===== src/rtl/multicycle_processor_if.sv =====
// Instruction-fetch bus between the processor (master) and instruction memory (slave).
// The word in instr_data is taken when instr_req and instr_valid are both high.
interface multicycle_processor_if #(
  parameter int PC_WIDTH    = 8,
  parameter int INSTR_WIDTH = 8
);
  logic [PC_WIDTH-1:0]    instr_addr;
  logic                   instr_req;
  logic [INSTR_WIDTH-1:0] instr_data;
  logic                   instr_valid;

  modport master (output instr_addr, output instr_req, input instr_data, input instr_valid);
  modport slave  (input instr_addr, input instr_req, output instr_data, output instr_valid);
endinterface


===== src/rtl/multicycle_processor.sv =====
// Multi-cycle add/load/store/beq processor: FETCH/DECODE/EXECUTE/MEMORY/WRITEBACK FSM
// with a private register file and data memory.
module multicycle_processor #(
  parameter int DATA_WIDTH     = 8,
  parameter int REG_ADDR_WIDTH = 2,
  parameter int PC_WIDTH       = 8,
  parameter int DMEM_DEPTH     = 16
) (
  input  logic                  clock,
  input  logic                  clear,
  multicycle_processor_if.master ibus,
  output logic [DATA_WIDTH-1:0] reg_write_data,
  output logic                  wb_valid,
  output logic [2:0]            state,
  output logic [15:0]           retired
);
  localparam int RAW         = REG_ADDR_WIDTH;
  localparam int INSTR_WIDTH = 2 + 3 * RAW;
  localparam int REG_COUNT   = 2 ** RAW;
  localparam int DMEM_AW     = $clog2(DMEM_DEPTH);

  localparam logic [1:0] OP_ADD   = 2'b00;
  localparam logic [1:0] OP_LOAD  = 2'b01;
  localparam logic [1:0] OP_STORE = 2'b10;
  localparam logic [1:0] OP_BEQ   = 2'b11;

  typedef enum logic [2:0] {
    S_FETCH     = 3'd0,
    S_DECODE    = 3'd1,
    S_EXECUTE   = 3'd2,
    S_MEMORY    = 3'd3,
    S_WRITEBACK = 3'd4
  } state_t;

  state_t                 state_q, state_d;
  logic [PC_WIDTH-1:0]    pc_q, pc_d;
  logic [INSTR_WIDTH-1:0] ir_q, ir_d;
  logic [DATA_WIDTH-1:0]  a_q, a_d, b_q, b_d, alu_q, alu_d, mdr_q, mdr_d;
  logic [DATA_WIDTH-1:0]  rwd_q, rwd_d;
  logic                   wb_q, wb_d;
  logic [15:0]            ret_q, ret_d;
  logic                   instr_req;

  logic [DATA_WIDTH-1:0]  rf_view   [REG_COUNT];
  logic [DATA_WIDTH-1:0]  dmem_view [DMEM_DEPTH];
  logic                   rf_we, dm_we;
  logic [RAW-1:0]         rf_waddr;
  logic [DATA_WIDTH-1:0]  rf_wdata;

  logic [1:0]             opcode;
  logic [RAW-1:0]         rs, rt, rd;
  logic [DATA_WIDTH-1:0]  imm_data;
  logic [PC_WIDTH-1:0]    imm_pc, pc_inc;
  logic [DMEM_AW-1:0]     dm_idx;

  assign opcode   = ir_q[INSTR_WIDTH-1 -: 2];
  assign rs       = ir_q[3*RAW-1 -: RAW];
  assign rt       = ir_q[2*RAW-1 -: RAW];
  assign rd       = ir_q[RAW-1:0];
  assign imm_data = DATA_WIDTH'($signed(rd));
  assign imm_pc   = PC_WIDTH'($signed(rd));
  assign pc_inc   = pc_q + PC_WIDTH'(1);
  assign dm_idx   = DMEM_AW'(alu_q);

  assign ibus.instr_addr = pc_q;
  assign ibus.instr_req  = instr_req;
  assign reg_write_data  = rwd_q;
  assign wb_valid        = wb_q;
  assign state           = state_q;
  assign retired         = ret_q;

  always_comb begin
    state_d   = state_q;
    pc_d      = pc_q;
    ir_d      = ir_q;
    a_d       = a_q;
    b_d       = b_q;
    alu_d     = alu_q;
    mdr_d     = mdr_q;
    rwd_d     = rwd_q;
    wb_d      = 1'b0;
    ret_d     = ret_q;
    rf_we     = 1'b0;
    rf_waddr  = rd;
    rf_wdata  = alu_q;
    dm_we     = 1'b0;
    instr_req = 1'b0;
    case (state_q)
      S_FETCH: begin
        instr_req = 1'b1;
        if (ibus.instr_valid) begin
          ir_d    = ibus.instr_data;
          state_d = S_DECODE;
        end
      end
      S_DECODE: begin
        a_d     = rf_view[rs];
        b_d     = rf_view[rt];
        state_d = S_EXECUTE;
      end
      S_EXECUTE: begin
        alu_d = a_q + ((opcode == OP_ADD) ? b_q : imm_data);
        case (opcode)
          OP_BEQ: begin
            pc_d    = (a_q == b_q) ? (pc_inc + imm_pc) : pc_inc;
            ret_d   = ret_q + 16'd1;
            state_d = S_FETCH;
          end
          OP_ADD:  state_d = S_WRITEBACK;
          default: state_d = S_MEMORY;
        endcase
      end
      S_MEMORY: begin
        if (opcode == OP_STORE) begin
          dm_we   = 1'b1;
          pc_d    = pc_inc;
          ret_d   = ret_q + 16'd1;
          state_d = S_FETCH;
        end else begin
          mdr_d   = dmem_view[dm_idx];
          state_d = S_WRITEBACK;
        end
      end
      S_WRITEBACK: begin
        rf_we = 1'b1;
        if (opcode == OP_LOAD) begin
          rf_waddr = rt;
          rf_wdata = mdr_q;
        end
        rwd_d   = rf_wdata;
        wb_d    = 1'b1;
        pc_d    = pc_inc;
        ret_d   = ret_q + 16'd1;
        state_d = S_FETCH;
      end
      default: state_d = S_FETCH;
    endcase
  end

  always_ff @(posedge clock or posedge clear) begin
    if (clear) begin
      state_q <= S_FETCH;
      pc_q    <= '0;
      ir_q    <= '0;
      a_q     <= '0;
      b_q     <= '0;
      alu_q   <= '0;
      mdr_q   <= '0;
      rwd_q   <= '0;
      wb_q    <= 1'b0;
      ret_q   <= '0;
    end else begin
      state_q <= state_d;
      pc_q    <= pc_d;
      ir_q    <= ir_d;
      a_q     <= a_d;
      b_q     <= b_d;
      alu_q   <= alu_d;
      mdr_q   <= mdr_d;
      rwd_q   <= rwd_d;
      wb_q    <= wb_d;
      ret_q   <= ret_d;
    end
  end

  genvar gi;
  generate
    for (gi = 0; gi < REG_COUNT; gi++) begin : g_rf
      logic [DATA_WIDTH-1:0] word_q;
      always_ff @(posedge clock or posedge clear) begin
        if (clear)
          word_q <= '0;
        else if (rf_we && (rf_waddr == RAW'(gi)))
          word_q <= rf_wdata;
      end
      assign rf_view[gi] = word_q;
    end

    // Data memory comes out of reset holding its own index in every word.
    for (gi = 0; gi < DMEM_DEPTH; gi++) begin : g_dmem
      logic [DATA_WIDTH-1:0] word_q;
      always_ff @(posedge clock or posedge clear) begin
        if (clear)
          word_q <= DATA_WIDTH'(gi);
        else if (dm_we && (dm_idx == DMEM_AW'(gi)))
          word_q <= b_q;
      end
      assign dmem_view[gi] = word_q;
    end
  endgenerate
endmodule


===== src/flat_wrapper.sv =====
// flat-port wrapper written by rule: the top's interface ports become plain ports
module multicycle_processor_flat 
#(
  parameter int DATA_WIDTH     = 8,
  parameter int REG_ADDR_WIDTH = 2,
  parameter int PC_WIDTH       = 8,
  parameter int DMEM_DEPTH     = 16
)
  (clock, clear, reg_write_data, wb_valid, state, retired, ibus_instr_addr, ibus_instr_req, ibus_instr_data, ibus_instr_valid);
  multicycle_processor_if #(.PC_WIDTH(PC_WIDTH), .INSTR_WIDTH(8)) ibus_i ();
  input  logic clock;
  input  logic clear;
  output logic [DATA_WIDTH-1:0] reg_write_data;
  output logic wb_valid;
  output logic [2:0] state;
  output logic [15:0] retired;
  output wire logic [$bits(ibus_i.instr_addr)-1:0] ibus_instr_addr;
  output wire logic [$bits(ibus_i.instr_req)-1:0] ibus_instr_req;
  input wire logic [$bits(ibus_i.instr_data)-1:0] ibus_instr_data;
  input wire logic [$bits(ibus_i.instr_valid)-1:0] ibus_instr_valid;
  assign ibus_instr_addr = ibus_i.instr_addr;
  assign ibus_instr_req = ibus_i.instr_req;
  assign ibus_i.instr_data = ibus_instr_data;
  assign ibus_i.instr_valid = ibus_instr_valid;
  multicycle_processor #(.DATA_WIDTH(DATA_WIDTH), .REG_ADDR_WIDTH(REG_ADDR_WIDTH), .PC_WIDTH(PC_WIDTH), .DMEM_DEPTH(DMEM_DEPTH)) u_core (.clock(clock), .clear(clear), .ibus(ibus_i), .reg_write_data(reg_write_data), .wb_valid(wb_valid), .state(state), .retired(retired));
endmodule

===== config.mk =====
export PLATFORM = asap7
export DESIGN_NAME = multicycle_processor_flat
export DESIGN_NICKNAME = d
export VERILOG_FILES = /design/src/rtl/multicycle_processor_if.sv /design/src/rtl/multicycle_processor.sv /design/src/flat_wrapper.sv
export SDC_FILE = /design/constraint.sdc
export NUM_CORES = 1
export LEC_CHECK = 0
export ABC_AREA = 1
export BUFFER_PORTS_ARGS = -buffer_cell BUFx2_ASAP7_75t_R
export CAP_MARGIN = 20
export CORE_MARGIN = 1.2
export CORE_UTILIZATION = 55
export CORNER = WC
export DETAILED_ROUTE_END_ITERATION = 16
export MAX_ROUTING_LAYER = M5
export PLACE_DENSITY_LB_ADDON = 0.2
export SLEW_MARGIN = 10
export SYNTH_ARGS = -nofsm -noshare
export SYNTH_HDL_FRONTEND = slang
export SYNTH_SLANG_ARGS = --single-unit

===== constraint.sdc =====
# times in ps, capacitances in fF
create_clock -name clock -period 2510 [get_ports clock]
set_input_delay 125.5 -clock clock [delete_from_list [all_inputs] [get_ports clock]]
set_output_delay 125.5 -clock clock [all_outputs]
set_load 1 [all_outputs]

# --- After elaboration in Yosys (flattened, before gate mapping) ---
# Index checks and enable logic that the tools add are counted.
word_totals:
  in_bits: 11
  wordCells: 127
  out_inout_bits: 37
  reg_bits: 236
classes:
  bitwise: 4
  eq_ne: 29
  n_mux: 29
  n_addsub: 4
  n_reduce_logical: 28
  magnitude_cmp: 3
ops:
  columns: ["op", "count"]
  rows:
  - ["$mux 8", 12]
  - ["$pmux 16 s3", 1]
  - ["$bmux 8 s2", 2]
  - ["$bmux 8 s4", 1]
  - ["$eq 4x4->1 const B", 8]
  - ["$mux 16", 2]
  - ["$pmux 8 s3", 1]
  - ["$logic_and 1x1->1", 20]
  - ["$add 16x1->16 const B", 1]
  - ["$add 8x8->8", 2]
  - ["$eq 4x3->1 const B", 4]
  - ["$pmux 3 s4", 1]
  - ["$add 8x1->8 const B", 1]
  - ["$eq 2x2->1 const B", 4]
  - ["$eq 4x2->1 const B", 2]
  - ["$eq 8x8->1", 1]
  - ["$eq 3x2->1 const B", 2]
  - ["$ge 3x3->1 const B", 2]
  - ["$mux 3", 2]
  - ["$not 2->3", 2]
  - ["$pmux 3 s2", 1]
  - ["$ge 5x5->1 const B", 1]
  - ["$not 4->5", 1]
  - ["$eq 2x1->1 const B", 2]
  - ["other kinds (14)", 21]

# --- Depth between registers and ports, before layout ---
# Gate-level depths: netlist of the first run.
depth:
  word_depth: 5
  ltp_mapped: 13
  mapped_depth_nobuf: 13

# --- Worst setup path after synthesis of the first run ---
# OpenSTA, ideal clock, no wires.
synth_timing:
  path_kind: "flip-flop to flip-flop"
  startpoint: "register u_core.ir_q[6]"
  endpoint: "register u_core.alu_q[6]"
  period_less_slack_ps: 623.5
  setup_slack_ps: 1886.5
  t_required_ps: 2475.1
  arrival_ps: 588.6
  setup_time_ps: 34.9
  stages_incl_launch_ff: 14
  path_buffers: 0
  cell_sequence: "DFFASRHQNx1 NAND2x2 NOR2x1 AO21x1 AND2x2 FAx1 INVx1 FAx1 OAI21x1 AOI21x1 AO21x1 FAx1 XNOR2x2 AO21x1"
synth_via:
  elab_chain_cells: 3
synth_lines:
  columns: ["element", "line", "text"]
  rows:
  - ["from (decl)", "multicycle_processor.sv:37", "logic [INSTR_WIDTH-1:0] ir_q, ir_d;"]
  - ["from (signal assigned)", "multicycle_processor.sv:155", "ir_q <= ir_d;"]
  - ["$logic_not 2->1", "multicycle_processor.sv:102", "alu_d = a_q + ((opcode == OP_ADD) ? b_q : imm_data);"]
  - ["$mux 8", "multicycle_processor.sv:102", null]
  - ["$add 8x8->8", "multicycle_processor.sv:102", null]
  - ["to (signal assigned)", "multicycle_processor.sv:158", "alu_q <= alu_d;"]
  - ["to (decl)", "multicycle_processor.sv:38", "logic [DATA_WIDTH-1:0] a_q, a_d, b_q, b_d, alu_q, alu_d, mdr_q, mdr_d;"]
# Every way passes these cells.
# A chain may end at the register's enable or synchronous reset.

# --- Final worst setup path of the first run ---
layout_timing:
  startpoint: "register u_core.ir_q[1]"
  endpoint: "register u_core.alu_q[6]"
layout_via:
  elab_chain_cells: 2
layout_lines:
  columns: ["element", "line"]
  rows:
  - ["$mux 8", "multicycle_processor.sv:102"]
  - ["$add 8x8->8", "multicycle_processor.sv:102"]
# Every way passes these cells.

==> flow_summary.toml, run 1 <==
[synthesis]
synth_top_area_frac = 0.459
synth-seq-cells = 236
synth-simple-area-share = 0.166
synthAdderAreaFrac = 0.00629
synth_compound_area_frac = 0.243
synth_ff_type = "DFFASRHQNx1"
synth_comb_area_leader = "compound AO/OA/AOI/OAI gates"
yosysWarnings = 1
synthCells = 1424
async_flop_share = 1.00
yosysUniqueCellTypes = 42
synth_xor_area_frac = 0.0273
yosysMostFrequentCell = "AO21x1"
synthTopCellsByArea = "DFFASRHQNx1 (46%), AO21x1 (12%), NOR2x1 (9.6%)"
syn-cell-area_um2 = 195
ys_top_cells_by_count = "AO21x1 (260), DFFASRHQNx1 (236), INVx1 (232)"
synth_area_leader_cell = "DFFASRHQNx1"
avgSynthCellArea_um2 = 0.137
seq_area_frac_synth = 0.459

[drt]
wl_per_cell_um = 2.10
dr_wl_m3_um = 1890
drc = 0
drt_first_pass_iters = 4
drt_first_iter_violations = 441
vias_per_cell = 7.12
vias = 13000
m2_length_um = 1480
antenna_left = 0
drt_wl_total_um = 3820
route.m4.wl_um = 373

[global_routing]
grt-ovfl-total = 0
grt_pass1_wl_um = 6140
grt_usage = 0.134
first_global_vias = 11700
grt_max_degree = 82

[sta]
slew_headroom = 0.0580
fin_crit_sh = 0.327
final.min_clock_period_ps = 821
worstMarginPinSlew_ps = 301
finalMaxSlewViolations = 0
grt_setup_unrepaired = "false"
fin_setup_tns_ps = 0
fin_ws_ps = 1689
finalHoldViolCount = 0
setup_viol = 0
fmax_mhz = 1220
finalClockSkew_ps = 11.8

[clock_tree]
clock_path_buffers = 3
clock_sink_count = 236
h-tree-depth = 1
postCtsSetupBuffers = 0
cts_tree = "built"
ctsResizeCount = 0
hold_buffers = 0
clock_latency_ps = 151
path_clk_slew_ps = 24
cts_root_buf = "BUFx4"
numCtsBuffers = 30

[die]
dieWidth_um = 21.2
die_area_um2 = 450
start_util = 0.558
io_pins = 48
num_rows = 69
dieHeight_um = 21.2
core_um2 = 349

[placed_design]
place.gp.congestion = 0.594
place_ws_ps = 1685
dp_cells = 1769
portBuffers = 47
hpwl_um = 2590

[worst_setup_path]
crit_type = "register to register"
cp-end-kind = "register"
cp.required_ps = 2633
rrSetupSlack_ps = 1689
cp_data_arrival_time_ps = 944
reg2reg_depth = 13
r2r-start = "u_core.ir_q[1]"
cp-start-kind = "register"
worstPathMaxFanout = 13
r2r_end = "u_core.alu_q[6]"

[final_layout]
num-fill-cells = 1910
layout-drive-gt1-share = 0.172
layout.nets = 1680
antenna_cells = 0
area_delta_synth_final_pct = 9.59
instances_no_fill = 1821
final_util = 0.611

[outcome]
status = "completed"

[power_and_ir_drop]
powerDensity_nw_per_um2 = 1600
leakage_nw = 2070
irDropWorstVdd_mv = 0.700

[flow_run]
maxCapViolCount = 0

[worst_hold_path]
hp-class = "input pin to asynchronous set/reset pin"
registers in the layout, summed over array words and instances (netlist names):
register                cells
u_core.wb_valid             1
u_core.retired             16
u_core.alu_q                8
u_core.ir_q                 8
u_core.ibus.instr_addr      8
u_core.a_q                  8
u_core.mdr_q                8
u_core.b_q                  8
u_core.reg_write_data       8
u_core.g_rf.word_q         32
u_core.g_dmem.word_q      128
u_core.state                3
through the flow:
| stage | total power, W | cell area, µm² | hold slack [ps] |
|---|---|---|---|
| 2_1_floorplan | 0.000249 | 205 | 81.0 |
| 3_3_place_gp | 0.000267 | 206 | 83.6 |
| 3_5_place_dp | 0.000268 | 206 | 86.6 |
| 4_1_cts | 0.000343 | 213 | 15.8 |
| 5_1_grt | 0.000356 | 213 | 11.0 |
| 6_report | 0.000342 | 213 | 19.6 |
power by group:
group / total (W) / internal (W) / switching [W]
registers: 0.000103 / 0.0000869 / 0.0000158
clock network: 0.0000745 / 0.0000433 / 0.0000311
logic: 0.000165 / 0.0000682 / 0.0000950
how the worst max path moves through the flow:
stage                         from                     endpoint  slack, ps  cells past startpoint
finish              u_core.ir_q[1]              u_core.alu_q[6]       1689                     13
global route        u_core.ir_q[1]              u_core.alu_q[6]       1650                     13
CTS                 u_core.ir_q[1]              u_core.alu_q[6]       1684                     13
detailed placement  u_core.ir_q[1]              u_core.alu_q[6]       1685                     13
global placement    u_core.ir_q[1]              u_core.alu_q[6]       1695                     13
floorplan                    clear  u_core.g_dmem[10].word_q[1]        868                      1
placed cells by master, fill, tap and decap left out, types with 2 or more instances in the layout:
master / synthesis / routed
AND2x2: 14 / 14
AND2x4: 2 / 2
AND3x1: 20 / 20
AND4x1: 4 / 4
AO21x1: 260 / 260
AO21x2: 2 / 2
AO221x1: 8 / 8
AO22x1: 59 / 59
AOI21x1: 21 / 21
AOI22x1: 2 / 2
BUFx10: 0 / 2
BUFx2: 44 / 72
BUFx4: 0 / 3
BUFx5: 0 / 3
BUFx8: 0 / 34
DFFASRHQNx1: 236 / 236
FAx1: 6 / 6
INVx1: 232 / 231
INVx2: 9 / 9
INVx3: 1 / 3
INVx4: 1 / 3
NAND2x1: 37 / 37
NAND2x2: 4 / 4
NAND3x1: 5 / 5
NOR2x1: 213 / 213
NOR2x2: 9 / 9
NOR3x1: 3 / 3
NOR3x2: 2 / 2
OA211x2: 24 / 24
OA21x2: 63 / 63
OA22x2: 5 / 5
OAI21x1: 23 / 23
OR3x1: 26 / 26
TIEHIx1: 1 / 236
XNOR2x2: 9 / 9
XOR2x1: 2 / 2
XOR2x2: 22 / 22
area by class of cell:
cell class                 instances  area (µm²)  share of cell area
timing repair buffer              66        4.94              0.0232
multi-input combinational        850        86.2               0.404
tap                              138        4.02              0.0189
tie                              236        10.3              0.0484
sequential                       236        89.5               0.419
clock inverter                     4       0.350             0.00164
inverter                         243        10.9              0.0510
clock buffer                      48        7.32              0.0343
layer usage:
layer  track usage  up-vias  part of all wire
M7               -        -                 0
M6               -        0                 0
M5          0.0175        0             0.018
M4          0.0172       67             0.098
M3           0.210      762              0.50
M2           0.257     7317              0.39
M1               -     4817                 -
critical path: stages, from the launching register on:
cell and delay [ps]:
DFFASRHQNx1 184, INVx1 137, AND2x2 77, INVx2 25, OAI21x1 26, FAx1 39, INVx1 28, FAx1 72
NAND2x1 33, AOI21x1 28, AO21x1 36, FAx1 30, XNOR2x2 50, AO21x1 26
logic make-up (layout without fill, tap and decap cells):
logic type | after synthesis | count (layout)
buffers and inverters | 337 | 361
AOI/OAI and AO/OA | 467 | 467
and+or+nand+nor | 344 | 344
other | 1 | 236
xor gates and xnor gates | 33 | 33
DFF | 236 | 236
adders and majority gates | 6 | 6
No activity file was read; power rests on OpenSTA's default activity.
==> run 2, diff against run 1 <==
==> constraint.sdc (replaced) <==
# times in ps, capacitances in fF
create_clock -name clock -period 700 [get_ports clock]
set_input_delay 35 -clock clock [delete_from_list [all_inputs] [get_ports clock]]
set_output_delay 35 -clock clock [all_outputs]
set_load 1 [all_outputs]
==> run 2 against run 1 <==
  * Sequential power increased to 3.5 times the previous value
  * Clock power rose to 3.7 times the previous value
  * Count of clock-buffer cells in the layout grew 2
  * Critical endpoint unchanged
  * Non-clock buffer count grew 42
  * Cell area grew 1.6%
==> flow_summary.toml, run 2 (synthesized netlist as in run 1, its figures left out) <==
[worst_setup_path]
worst-path-buf-inv = 1
cp-end-kind = "register"
cp_data_arrival_time_ps = 777
worstPathMaxFanout = 10
crit_slowest_cell = "DFFASRHQNx1"
crit_type = "register to register"
r2r-start = "u_core.ir_q[6]"
cp-start-kind = "register"
cp.required_ps = 818
cpPeakStageDelay_ps = 128
cp_cell_sequence = "NAND2x2 -> NOR2x1 -> AO21x1 -> AND2x2 -> FAx1 -> INVx1 -> FAx1 -> OAI21x1 -> AOI21x1 -> AO21x1 -> FAx1 -> XNOR2x2 -> AO21x1"
cpLargestDelayFamily = "compound AO/OA/AOI/OAI gates"
critPathLaunch = "u_core.ir_q[6]"

[drt]
wl_per_cell_um = 2.07
drt_first_iter_violations = 350
drt_wl_total_um = 3850
antenna_left = 0
drc = 0
drt_first_pass_iters = 4
vias = 13100
vias_per_cell = 7.01

[sta]
grt_setup_unrepaired = "false"
fin_ws_ps = 41.0
fin_crit_sh = 0.941
finalHoldViolCount = 0
worstMarginPinSlew_ps = 257
slew_headroom = 0.197
finalMaxSlewViolations = 0
fmax_mhz = 1520
setup_viol = 0
finalClockSkew_ps = 11.2
final.min_clock_period_ps = 659
fin_setup_tns_ps = 0

[final_layout]
layout-drive-gt1-share = 0.192
top_register = "u_core.g_dmem.word_q"
multi_input_area_um2 = 86.2
final_common_cell = "AO21x1"
final_cell_mix = "AO21x1 (260), DFFASRHQNx1 (236), TIEHIx1 (236)"
num-fill-cells = 1906
area_delta_synth_final_pct = 11.4
register_area_um2 = 89.5
layout.nets = 1721
antenna_cells = 0
largest_register_ffs = 128

[die]
dieHeight_um = 21.2
io_pins = 48
start_util = 0.558
num_rows = 69
core_um2 = 349
die_area_um2 = 450
dieWidth_um = 21.2

[placed_design]
hpwl_um = 2590
portBuffers = 47
place_ws_ps = 48.2
place.gp.congestion = 0.616

[power_and_ir_drop]
leakage_nw = 2130
irDropWorstVdd_mv = 2.35
powerDensity_nw_per_um2 = 5730

[global_routing]
m4_usage = 0.0167
grt_max_degree = 72
m3_usage = 0.207
first_global_vias = 11700
busiest_layer = "M2"
grt_use_m2 = 0.266
grt_usage = 0.135
grt_pass1_wl_um = 6140
grt-ovfl-total = 0

[clock_tree]
clock_sink_count = 236
clock_latency_ps = 150
path_clk_slew_ps = 25
clock_path_buffers = 3
postCtsSetupBuffers = 0
cts_root_buf = "BUFx4"
h-tree-depth = 1
cts_tree = "built"
numCtsBuffers = 29
hold_buffers = 37

[flow_run]
maxCapViolCount = 0

[worst_hold_path]
hp-class = "input pin to asynchronous set/reset pin"

[outcome]
status = "completed"
-- run 2: cell count changes in the layout (fill, tap and decap cells not counted), moves of 2 or more --
cell	delta
INVx4	-2
BUFx3	+2
BUFx8	+5
BUFx2	+38
BUFx5	-2
INVx3	-2
-- run 2: worst paths after layout --
check,endpoint,slack [ps],cells after the start
setup / recovery,u_core.alu_q[6],41,13
hold / removal,u_core.g_dmem[7].word_q[3],6,5
setup reg to reg,u_core.alu_q[6],41,13
hold reg to reg,u_core.retired[3],83,1
max in group asynchronous,u_core.g_dmem[1].word_q[0],553,5
min in group clock,u_core.state[0],23,5
-- run 2: cell type report --
cell class / count / share of cell area
clock buffer: 50 / 0.0363
inverter: 243 / 0.0506
multi-input combinational: 850 / 0.397
sequential: 236 / 0.412
tap: 138 / 0.0185
tie: 236 / 0.0476
timing repair buffer: 108 / 0.0374
-- run 2: per-layer routing --
layer	vias to the layer above	wire length (µm)
M1	4899	-
M2	7318	1480
M3	777	1890
M4	57	420
M5	0	63
M6	0	0
M7	-	0
-- run 2: tightest hold or removal path, delay by kind of cell --
family	cells	cell delay, ps
buffers and inverters	5	168
-- run 2: where the power goes --
part	leakage (nW)	internal [W]	switching, W
Sequential	457	0.000311	0.0000522
Clock	145	0.000166	0.000109
Combinational	1520	0.000254	0.000348
-- run 2: stage by stage --
stage          utilization  total power, W  hold WS (ps)  instance area (µm²)  instances
6_report             0.621         0.00124          6.50                  217       1861
5_1_grt              0.621         0.00129         0.959                  217       1861
4_1_cts              0.621         0.00124          6.23                  217       1861
3_5_place_dp         0.591        0.000959          78.0                  206       1774
3_3_place_gp         0.591        0.000952          78.3                  206       1774
2_1_floorplan            -        0.000888          62.1                  205       1659
